**src/rtl/cordic_pkg.sv**
```systemverilog
// cordic_pkg: definitions shared by the CORDIC pipeline blocks.
//   WIDTH_DEF  default lane width in bits (signed two's complement)
//   lane_t     one signed lane at the default width
//   lane_lsb   bit offset of lane k in a packed word (lane k = [k*w +: w])
//   clog2      ceiling log2, used to size the occupancy counter
package cordic_pkg;

    localparam int WIDTH_DEF = 32;

    typedef logic signed [WIDTH_DEF-1:0] lane_t;

    function automatic int lane_lsb(input int k, input int w);
        return k * w;
    endfunction

    // Number of bits needed to index n distinct values (n >= 1).
    function automatic int clog2(input int n);
        int r;
        int v;
        r = 0;
        v = n - 1;
        while (v > 0) begin
            r++;
            v = v >> 1;
        end
        return r;
    endfunction

endpackage

```
**src/rtl/pipe_stage.sv**
```systemverilog
// pipe_stage: one elastic valid+data register stage.
//   clk, rst       rising-edge clock, asynchronous active-high reset
//   flush          synchronous clear of the valid bit (data holds)
//   valid_in       valid of the word offered by the upstream stage
//   data_in        data of the word offered by the upstream stage
//   rdy_in         downstream stage (or consumer) can take our word
//   rdy_out        this stage can take a word this cycle
//   valid_out      this stage holds a word
//   data_out       data held by this stage
module pipe_stage #(
    parameter int W = 32
) (
    input  logic         clk,
    input  logic         rst,
    input  logic         flush,
    input  logic         valid_in,
    input  logic [W-1:0] data_in,
    input  logic         rdy_in,
    output logic         rdy_out,
    output logic         valid_out,
    output logic [W-1:0] data_out
);

    logic         v_q;
    logic         v_d;
    logic [W-1:0] d_q;
    logic [W-1:0] d_d;

    // An empty stage is always ready, so bubbles are squeezed out even
    // while the consumer stalls.
    assign rdy_out = !v_q | rdy_in;

    always_comb begin
        v_d = v_q;
        d_d = d_q;
        if (flush) begin
            v_d = 1'b0;
        end else if (rdy_out) begin
            v_d = valid_in;
            // Bubbles never overwrite data, so an emptied stage keeps its
            // last word visible.
            if (valid_in) begin
                d_d = data_in;
            end
        end
    end

    always_ff @(posedge clk or posedge rst) begin
        if (rst) begin
            v_q <= 1'b0;
            d_q <= '0;
        end else begin
            v_q <= v_d;
            d_q <= d_d;
        end
    end

    assign valid_out = v_q;
    assign data_out  = d_q;

endmodule

```
**src/rtl/pipe_register.sv**
```systemverilog
// pipe_register: elastic DEPTH-stage pipeline register for NCH signed lanes.
//   clk, rst    rising-edge clock, asynchronous active-high reset
//   flush       synchronous clear of every stage valid and the count
//   in_valid    upstream word present
//   in_ready    pipeline accepts a word this cycle
//   in_data     packed lanes, lane 0 in the low WIDTH bits
//   out_valid   word present at the last stage
//   out_ready   downstream accepts this cycle
//   out_data    last-stage data (holds its last value when empty)
//   count       number of valid stages
// DEPTH must lie in 1..16.
module pipe_register
    import cordic_pkg::*;
#(
    parameter int WIDTH = WIDTH_DEF,
    parameter int NCH   = 3,
    parameter int DEPTH = 4
) (
    input  logic                         clk,
    input  logic                         rst,
    input  logic                         flush,
    input  logic                         in_valid,
    output logic                         in_ready,
    input  logic [NCH*WIDTH-1:0]         in_data,
    output logic                         out_valid,
    input  logic                         out_ready,
    output logic [NCH*WIDTH-1:0]         out_data,
    output logic [clog2(DEPTH+1)-1:0]    count
);

    localparam int DW = NCH * WIDTH;
    localparam int CW = clog2(DEPTH + 1);

    logic          v_w [DEPTH];
    logic [DW-1:0] d_w [DEPTH];

    logic          in_hs;
    logic          out_hs;
    logic [CW-1:0] count_q;
    logic [CW-1:0] count_d;

    // Each stage keeps its own ready net; the chain runs from the output
    // back to the input through these per-block signals.
    genvar i;
    generate
        for (i = 0; i < DEPTH; i++) begin : g_stage
            logic          rdy;
            logic          rdy_dn;
            logic          vin;
            logic [DW-1:0] din;

            if (i == 0) begin : g_head
                assign vin = in_valid & in_ready;
                assign din = in_data;
            end else begin : g_body
                assign vin = v_w[i-1];
                assign din = d_w[i-1];
            end

            if (i == DEPTH - 1) begin : g_tail
                assign rdy_dn = out_ready;
            end else begin : g_link
                assign rdy_dn = g_stage[i+1].rdy;
            end

            pipe_stage #(
                .W(DW)
            ) u_stage (
                .clk      (clk),
                .rst      (rst),
                .flush    (flush),
                .valid_in (vin),
                .data_in  (din),
                .rdy_in   (rdy_dn),
                .rdy_out  (rdy),
                .valid_out(v_w[i]),
                .data_out (d_w[i])
            );
        end
    endgenerate

    assign in_ready  = g_stage[0].rdy & !flush;
    // Masking with flush guarantees no output handshake in a flush cycle.
    assign out_valid = v_w[DEPTH-1] & !flush;

    genvar k;
    generate
        for (k = 0; k < NCH; k++) begin : g_lane
            assign out_data[lane_lsb(k, WIDTH) +: WIDTH] = d_w[DEPTH-1][lane_lsb(k, WIDTH) +: WIDTH];
        end
    endgenerate

    always_comb begin
        in_hs   = in_valid & in_ready;
        out_hs  = out_valid & out_ready;
        count_d = count_q + CW'(in_hs) - CW'(out_hs);
        if (flush) begin
            count_d = '0;
        end
    end

    always_ff @(posedge clk or posedge rst) begin
        if (rst) begin
            count_q <= '0;
        end else begin
            count_q <= count_d;
        end
    end

    assign count = count_q;

endmodule

```
**config.mk**
```make
export PLATFORM = asap7
export DESIGN_NAME = pipe_register
export DESIGN_NICKNAME = d
export VERILOG_FILES = /design/src/rtl/cordic_pkg.sv /design/src/rtl/pipe_stage.sv /design/src/rtl/pipe_register.sv
export SDC_FILE = /design/constraint.sdc
export NUM_CORES = 1
export LEC_CHECK = 0
export BUFFER_PORTS_ARGS = -buffer_cell BUFx4_ASAP7_75t_R
export CAP_MARGIN = 20
export CORE_MARGIN = 1
export CORE_UTILIZATION = 44
export CORNER = BC
export CTS_CLUSTER_DIAMETER = 8
export CTS_CLUSTER_SIZE = 20
export DETAILED_ROUTE_END_ITERATION = 6
export GPL_TIMING_DRIVEN = 0
export PLACE_DENSITY = 0.67
export SYNTH_ARGS = -nofsm -noshare
export SYNTH_HDL_FRONTEND = slang
export SYNTH_SLANG_ARGS = --single-unit
export TNS_END_PERCENT = 10
```
**constraint.sdc**
```tcl
# times in ps, capacitances in fF
create_clock -name clk -period 904 [get_ports clk]
set_clock_uncertainty 5 [all_clocks]
set_input_delay 135.6 -clock clk [delete_from_list [all_inputs] [get_ports clk]]
set_output_delay 135.6 -clock clk [all_outputs]
set_load 10 [all_outputs]
```
-- Word-level counts from Yosys, hierarchy flattened
Cells that the tools add are included.
- input port bits: 101
- output and inout bits: 101
- register bits: 391
- logic and storage cells: 42
- bitwise gates (word level): 9
- reduce and logical (&&, ||, !) cells: 13
- muxes and demuxes: 9
- add/subtract/negate cells: 2
- operators with widths (cell ; count):
    $reduce_and 3->1 ; 4
    $mux 1 ; 8
    $reduce_bool 2->1 ; 4
    $logic_not 1->1 ; 5
    $and 1x1->1 ; 4
    $or 1x1->1 ; 4
    $add 3x1->3 ; 1
    $mux 3 ; 1
    $sub 3x1->3 ; 1
    $not 1->1 ; 1

-- Logic depth before layout (Yosys ltp)
Gate-level depths: netlist of the first run.
- word-level depth: 10
- depth in mapped cells: 9
- depth with buffers taken out: 8

-- Cells and area by module
Synthesis of the first run repeated with hierarchy kept, for this count alone.
- cells, all modules: 1767
- area, all modules: 262.615 µm²
- modules (own cells, without submodules) (module ; area an instance (µm²) ; sequential area each (µm²) ; cells each ; instances):
    pipe_stage ; 64.779 ; 36.771 ; 435 ; 4
    pipe_register ; 3.499 ; 1.137 ; 27 ; 1

-- Worst setup path after synthesis of the first run
OpenSTA, ideal clock, no wires.
- path kind: input port to output port
- start point: input out_ready
- end point: output in_ready
- path slack: 552.7 ps
- buffers on the path: 0
- data required time: 763.4 ps
- arrival: 210.7 ps
- stages: 2
- cells stage by stage: OR5x1 > AND2x2
- cells in the longest elaborated chain, start to end: 5
- RTL lines (what ; line ; RTL):
    start, declared ; pipe_register.sv:26 ; input logic out_ready,
    $or 1x1->1 (4 in series) ; pipe_stage.sv:31 ; assign rdy_out = !v_q | rdy_in;
    $and 1x1->1 ; pipe_register.sv:82 ; assign in_ready = g_stage[0].rdy & !flush;
    end, declared ; pipe_register.sv:23 ; output logic in_ready,
Every way passes these cells.

-- Worst setup path in the final report of the first run
Ends and elaborated chain as after synthesis.

==> metrics.cfg, run 1 <==
[clock_network]
cts_setup_buffers = 0
cts_tree = done
clk_path_buf_depth = 3
cts.clk_slew.worst_paths_ps = 13
cts_inserted_buffers = 30
cts_resized = 0
clk_latency_ps = 78
cts_root_buf = BUFx8
ctsHtreeMaxLevel = 1
cts_hold_buffers = 0
cts_sinks = 391

[drt]
wl_m3_um = 2380
wl_um = 4670
drt_iter0_drc = 301
first_pass_iters = 4
antenna_left = 0
via_per_inst = 6.60
wire_per_inst_um = 2.10
vias = 14700
m2Wirelength_um = 1730
wl_m4_um = 367
post-route-drc-count = 0

[synthesis]
ys_ff_latch = 391
synthCells = 1403
yosysUniqueCellTypes = 24
synth_area_per_cell_um2 = 0.174
syn-cell-area_um2 = 244
yosys_warnings = 1
synth-seq-area-share = 0.609

[finish]
drive_gt1_frac = 0.280
stdcell_count = 2227
n_antenna_cell = 0
area_growth_syn_to_layout_pct = 24.0
final_util = 0.553
final_nets = 2135

[die]
die_x_um = 25.5
num_rows = 86
initial_core_util = 0.446
io_pins = 202
die_area_um2 = 652
die_h_um = 25.5
core_area_um2 = 545

[placed_design]
hpwl_um = 3550
io_buffer_count = 201
dp_cells = 2173
routabilityCongestion = 0.567

[power]
switching_power_uw = 611
p_sw_frac = 0.325
fin_total_pwr_uw = 1880
leakagePower_uw = 0.168
p_int_uw = 1270
clkPwrFrac = 0.321
seqPwrFrac = 0.464
p_comb_frac = 0.215
ir_drop_uv = 1980
p_per_area_nw_per_um2 = 6240

[grt]
grt_pass1_wl_um = 7400
track_usage = 0.0881
globalRoute.totalOverflow = 0
grt_max_degree = 61
grt_pass1_vias = 13800

[critical_path]
arrival_ps = 249
r2r_cells = 9
start_kind = input port
worstPathRequired_ps = 763
path_class = in -> out
cp_max_fo = 6
worstSetupEndpointType = primary output

[timing]
slew_headroom = 0.637
min_period_ps = 389
setup_viol = 0
whs_ps = 33.4
tightestPinTransition_ps = 116
rsz0062_at_grt = no
fin_crit_sh = 0.431
max_clock_freq_ghz = 2.57
slew_violations = 0
setup_tns_ps = 0
finalHoldViolCount = 0

[status]
status = completed

[hold_path]
whs_path_depth = 1
hold_path_class = reg -> reg

[run]
drv_cap = 0

## area by class of cell
type	instances	area [µm²]
plain buffers	106	10.3
inverters	107	4.71
clock inverters	21	3.60
multi-input cells	798	80.3
repair buffers	208	22.8
fillers	2825	244
clock buffers	33	9.91
flip-flops and latches	391	148
tie cells	391	17.1
well taps	172	5.02
## routing by layer
metal  up-vias  global-route usage  part of all wire
M4         186              0.0205             0.079
M6           0                   0                 0
M1        5476                   -                 -
M2        8329               0.205              0.37
M3         698               0.185              0.51
M7           -                   0                 0
M5           2              0.0210             0.042
## registers in the layout (all words and copies together) (netlist names)
| register | cells |
|---|---|
| count | 3 |
| g_stage.u_stage.valid_out | 4 |
| g_stage.u_stage.data_out | 384 |
## cell families (layout without fill, tap and decap cells)
kind of cell	Yosys count	after routing	share of synthesized area
adder cells (fa/ha/maj)	1	1	0.000838
XOR/XNOR	2	2	0.00132
AO/OA/AOI/OAI	393	393	0.182
AND/OR/NAND/NOR	402	402	0.145
buffers and inverters	213	475	0.0615
other	1	391	0.000180
flip-flops	391	391	0.609
## worst paths after layout
check | start | end | slack (ps)
setup / recovery | out_ready | in_ready | 515
hold / removal | g_stage[1].u_stage.data_out[10] | g_stage[1].u_stage.data_out[10] | 33
setup reg to reg | g_stage[3].u_stage.valid_out | count[2] | 620
hold reg to reg | g_stage[1].u_stage.data_out[10] | g_stage[1].u_stage.data_out[10] | 33
max in group asynchronous | rst | g_stage[2].u_stage.data_out[55] | 670
min in group asynchronous | rst | g_stage[0].u_stage.data_out[0] | 67
## synthesized netlist by cell type, drive strengths merged
cell type | count | area (µm²)
AND2 | 100 | 8.75
AND3 | 191 | 16.7
AO21 | 3 | 0.277
AOI21 | 288 | 33.6
BUF | 106 | 10.3
DFFASRHQN | 391 | 148
FA | 1 | 0.204
INV | 107 | 4.68
NAND2 | 99 | 8.66
NAND3 | 1 | 0.292
NOR2 | 5 | 0.437
OA21 | 100 | 10.2
OA211 | 1 | 0.117
OAI21 | 1 | 0.117
OR2 | 1 | 0.0875
OR3 | 2 | 0.175
OR4 | 2 | 0.204
OR5 | 1 | 0.117
TIEHI | 1 | 0.0437
XNOR2 | 2 | 0.321
## placed cells by master (no fill, tap or decap)
cell type and count:
AND2x2 100, AND3x1 191, AO21x1 2, AO21x2 1
AOI21x1 288, BUFx12 1, BUFx12f 8, BUFx16f 35
BUFx2 65, BUFx3 23, BUFx4 201, BUFx6f 10
BUFx8 4, CKINVDCx5p33 1, CKINVDCx6p67 4, CKINVDCx8 2
DFFASRHQNx1 391, FAx1 1, INVx1 106, INVx3 5
INVx4 5, INVx5 5, NAND2x1 99, NAND3x2 1
NOR2x1 5, OA211x2 1, OA21x2 100, OAI21x1 1
OR2x2 1, OR3x1 2, OR4x1 2, OR5x1 1
TIEHIx1 391, XNOR2x2 2
## through the flow
stage | setup slack [ps] | area (µm²)
floorplan | 13.3 | 261
global placement | -197 | 286
detailed placement | 515 | 288
CTS | 514 | 302
global route | 512 | 302
finish | 515 | 302
## worst max-delay path: stages
cell and delay, ps:
BUFx4 19, OR5x1 46, AND2x2 21, BUFx4 24
## power by group through the flow
| stage | clock network [µW] | registers (µW) | logic [µW] |
|---|---|---|---|
| 6_report | 604 | 874 | 405 |
| 5_1_grt | 632 | 882 | 421 |
| 4_1_cts | 610 | 876 | 407 |
| 3_5_place_dp | 0 | 889 | 407 |
| 3_3_place_gp | 0 | 927 | 399 |
| 2_1_floorplan | 0 | 905 | 303 |
Note: power is estimated with default switching activity, not from simulation.
==> run 2, diff against run 1 <==
PLACE_DENSITY = default   (was 0.67)
clock period = 410 ps   (was 904 ps; I/O delays follow)
==> run 2 against run 1 <==
  * The run now ends with slew limit unresolved
  * Final cell count increased by 4.4%
  * Utilization increased by 1.3 points
  * Via count rose by 3.1%
  * Clock power rose by 130%
  * First-iteration DRC count is 7.6% higher
==> metrics.cfg, run 2 (synthesized netlist as in run 1, its figures left out) <==
[clock_network]
clk_path_buf_depth = 3
cts_tree = done
clk_latency_ps = 78
cts_sinks = 391
cts_root_buf = BUFx8
cts_resized = 0
cts.clk_slew.worst_paths_ps = 15
cts_inserted_buffers = 31
ctsHtreeMaxLevel = 1

[critical_path]
arrival_ps = 230
slowest_stage = DFFASRHQNx1
cp_max_fo = 6
crit_path_max_incr_delay_ps = 55
worstPathRequired_ps = 344
cp_cell_sequence = OR5x1 -> AND2x2 -> BUFx4
path_class = reg -> out
start_kind = flip-flop
worstSetupEndpointType = primary output

[placed_design]
hpwl_um = 3530
io_buffer_count = 201
routabilityCongestion = 0.542
dp_cells = 2169

[drt]
drt_iter0_drc = 324
via_per_inst = 6.52
vias = 15100
first_pass_iters = 4
post-route-drc-count = 0
wire_per_inst_um = 2.05
wl_um = 4770
antenna_left = 0

[timing]
tightestPinTransition_ps = 404
finalHoldViolCount = 0
fin_crit_sh = 0.724
max_clock_freq_ghz = 3.37
slew_headroom = -0.261
setup_viol = 0
whs_ps = 7.74
min_period_ps = 297
rsz0062_at_grt = no
slew_violations = 47

[finish]
stdcell_count = 2324
drive_gt1_frac = 0.312
final_nets = 2231
mostFrequentLayoutCells = DFFASRHQNx1, TIEHIx1, AOI21x1, BUFx4, AND3x1
n_antenna_cell = 0
area_growth_syn_to_layout_pct = 26.8
largest_reg_flops = 384

[grt]
grt_max_degree = 120
grt_pass1_wl_um = 7600
track_usage = 0.0901
globalRoute.totalOverflow = 0
grt_pass1_vias = 14300

[status]
violations = slew limit
status = finished with violations

[die]
core_area_um2 = 545
initial_core_util = 0.446
io_pins = 202
num_rows = 86
die_h_um = 25.5
die_x_um = 25.5
die_area_um2 = 652

[power]
leakagePower_uw = 0.172
ir_drop_uv = 4310
p_per_area_nw_per_um2 = 13600

[run]
drv_cap = 0

[hold_path]
hold_path_class = in -> reg

==> run 2: changes by cell type in the layout (fill, tap and decap cells not counted), sizes merged <==
| cell | previous run | this run |
|---|---|---|
| CKINVDC | 7 | 9 |
| BUF | 347 | 443 |
| INV | 121 | 120 |
==> run 2: report_power, final <==
| group | internal, µW | switching [µW] |
|---|---|---|
| Combinational | 375 | 532 |
| Clock | 749 | 627 |
| Sequential | 1710 | 219 |
| Total | 2840 | 1380 |
==> run 2: layout make-up <==
class | instances | area (µm²)
inverters | 107 | 4.78
multi-input cells | 798 | 80.3
tie cells | 391 | 17.1
clock inverters | 22 | 4.34
fillers | 2925 | 237
flip-flops and latches | 391 | 148
well taps | 172 | 5.02
clock buffers | 34 | 10.0
plain buffers | 106 | 10.3
repair buffers | 303 | 28.8
==> run 2: final timing paths <==
kind,to,start,cells after the start,slack [ps]
setup / recovery,in_ready,g_stage[3].u_stage.valid_out,3,113
hold / removal,g_stage[0].u_stage.data_out[87],in_data[87],3,8
setup reg to reg,count[2],g_stage[2].u_stage.valid_out,9,123
hold reg to reg,g_stage[1].u_stage.data_out[53],g_stage[1].u_stage.data_out[53],1,33
max in group asynchronous,g_stage[1].u_stage.data_out[84],rst,6,168
min in group asynchronous,g_stage[3].u_stage.data_out[31],rst,4,17
==> run 2: timing repair <==
| item | in CTS | in global routing |
|---|---|---|
| hold endpoints to repair | 124 | 0 |
| setup buffers | 0 | 0 |
| hold buffers | 99 | 0 |
==> run 2: metrics by stage <==
stage	area (µm²)	utilization	worst slack [ps]	TNS [ps]	total power (µW)
floorplan	261	-	99.1	0	2620
global placement	286	0.525	-32.9	-3302	2870
detailed placement	287	0.527	98.9	0	2850
CTS	309	0.566	109	0	4240
global route	309	0.566	103	0	4340
finish	309	0.566	113	0	4210
==> run 2: critical path: cells and delay by family (launching register included) <==
family                 cells  cell delay, ps
flip-flops                 1              55
buffers and inverters      1              26
AND/OR/NAND/NOR            2              72
==> run 2: metal layers <==
layer	up-vias	track usage	part of all wire	routed length, µm
M7	-	0	0	0
M3	685	0.185	0.50	2380
M4	176	0.0205	0.079	379
M5	0	0.0207	0.036	174
M2	8612	0.216	0.39	1840
M6	0	0	0	0
M1	5670	-	-	-
==> run 3, diff against run 2 <==
clock period = 300 ps   (was 410 ps; I/O delays follow)
==> run 3 against run 2 <==
  * The run still ends with slew limit unresolved
  * Sequential power increased by 37%
  * Final cell count up 5.4%
  * Sequential share of layout area decreased by 1.4 points
  * Via count increased by 3.0%
  * Utilization grew 1.7 points
  * First-iteration DRC count fell by 6.5%
  * Critical path type is now reg -> reg
==> metrics.cfg, run 3 (synthesized netlist as in run 1, its figures left out) <==
[status]
status = finished with violations
violations = slew limit

[die]
io_pins = 202
die_area_um2 = 652
initial_core_util = 0.446
core_area_um2 = 545
die_x_um = 25.5
die_h_um = 25.5
num_rows = 86

[drt]
wl_um = 4840
via_per_inst = 6.37
post-route-drc-count = 0
antenna_left = 0
first_pass_iters = 4
vias = 15600
wire_per_inst_um = 1.97
drt_iter0_drc = 303

[clock_network]
clk_path_buf_depth = 3
cts_sinks = 391
cts_inserted_buffers = 31
cts_root_buf = BUFx8
cts_setup_buffers = 0
clk_latency_ps = 78
ctsHtreeMaxLevel = 1
cts.clk_slew.worst_paths_ps = 17
cts_tree = done

[critical_path]
r2r_cells = 9
slowest_stage = DFFASRHQNx1
rr_endpoint = count[2]
r2r_slack_ps = 13
crit_path_max_incr_delay_ps = 55
worstPathRequired_ps = 354
cp_cell_sequence = OR5x1 -> NAND3x2 -> BUFx6f -> OAI21x1 -> AND2x2 -> FAx1 -> XNOR2x2 -> XNOR2x2 -> AND2x2
worstSetupEndpointType = flip-flop
r2r-start = g_stage[2].u_stage.valid_out
path_class = reg -> reg
cp_max_fo = 10
start_kind = flip-flop
arrival_ps = 341

[timing]
setup_viol = 0
fin_crit_sh = 0.957
slew_headroom = -0.0722
whs_ps = 3.61
tightestPinTransition_ps = 343
rsz0062_at_grt = no
max_clock_freq_ghz = 3.48
finalHoldViolCount = 0
min_period_ps = 287
slew_violations = 32

[finish]
final_nets = 2356
n_antenna_cell = 0
num-fill-cells = 2913
drive_gt1_frac = 0.350
area_growth_syn_to_layout_pct = 30.6
post-route-cell-area_um2 = 318
largest_reg_flops = 384
mostFrequentLayoutCells = DFFASRHQNx1, TIEHIx1, BUFx2, AOI21x1, BUFx4
multiInputGateArea_um2 = 80.3
seq_area_um2 = 148

[hold_path]
whs_path_depth = 4
holdPathEnd = g_stage[0].u_stage.data_out[63]
hold_path_class = in -> reg
min_from = in_data[63]

[placed_design]
hpwl_um = 3530
routabilityCongestion = 0.542
placed_cell_area_um2 = 287
io_buffer_count = 201

[run]
drv_cap = 0

[power]
clkPwrFrac = 0.324
leakagePower_uw = 0.177
p_per_area_nw_per_um2 = 18200
p_sw_frac = 0.326
switching_power_uw = 1890
seqPwrFrac = 0.455
ir_drop_uv = 5900
p_comb_frac = 0.220
p_int_uw = 3900

[grt]
globalRoute.totalOverflow = 0
grt_max_degree = 120
track_usage = 0.0912
grt_pass1_vias = 14800
grt_pass1_wl_um = 7720

-- run 3: cell count changes in the layout (fill, tap and decap cells not counted), sizes merged --
cell and delta:
BUF +125
-- run 3: layout make-up --
| class | count | area share |
|---|---|---|
| tap | 172 | 0.0158 |
| timing repair buffer | 428 | 0.119 |
| tie | 391 | 0.0538 |
| buffer | 106 | 0.0324 |
| multi-input combinational | 798 | 0.252 |
| clock inverter | 22 | 0.0137 |
| inverter | 107 | 0.0150 |
| clock buffer | 34 | 0.0316 |
| sequential | 391 | 0.466 |
-- run 3: how the worst max path moves through the flow --
stage	start	end	slack [ps]
CTS	g_stage[2].u_stage.valid_out	count[2]	11
finish	g_stage[2].u_stage.valid_out	count[2]	13
global route	g_stage[3].u_stage.valid_out	count[2]	4
detailed placement	out_ready	count[2]	5
global placement	rst	g_stage[0].u_stage.data_out[77]	-126
floorplan	rst	count[0]	6
-- run 3: worst max-delay path: cells and delay by family, from the launching register on --
family                   cells  cell delay (ps)
AO/OA/AOI/OAI                1               10
XOR/XNOR                     2               48
adder cells (fa/ha/maj)      1               17
buffers and inverters        1               23
flip-flops                   1               55
AND/OR/NAND/NOR              4              108
-- run 3: timing repair --
item | CTS | global route
gates resized for setup | 0 | 0
hold endpoints to repair | 167 | 19
hold buffers | 205 | 19
-- run 3: power by group through the flow --
stage	Clock (µW)	Combinational (µW)	Sequential [µW]
after floorplan	0	913	2660
after global placement	0	1200	2720
after detailed placement	0	1220	2680
after CTS	1910	1280	2640
after global routing	1970	1330	2660
final	1880	1280	2640
-- run 3: layer usage --
metal  wire length, µm  vias up  track usage
M7                   0        -            0
M6                   0        0            0
M5                 162        0       0.0195
M4                 388      164       0.0222
M3                2430      707        0.189
M2                1850     8809        0.216
M1                   -     5920            -
-- run 3: through the flow --
stage | utilization | setup TNS, ps | instances | worst slack (ps) | total power (µW)
6_report | 0.583 | 0 | 2449 | 13.0 | 5800
5_1_grt | 0.583 | 0 | 2449 | 4.36 | 5960
4_1_cts | 0.580 | 0 | 2430 | 11.4 | 5830
3_5_place_dp | 0.527 | 0 | 2169 | 5.40 | 3900
3_3_place_gp | 0.525 | -34483 | 2166 | -126 | 3920
2_1_floorplan | - | 0 | 1793 | 5.59 | 3580
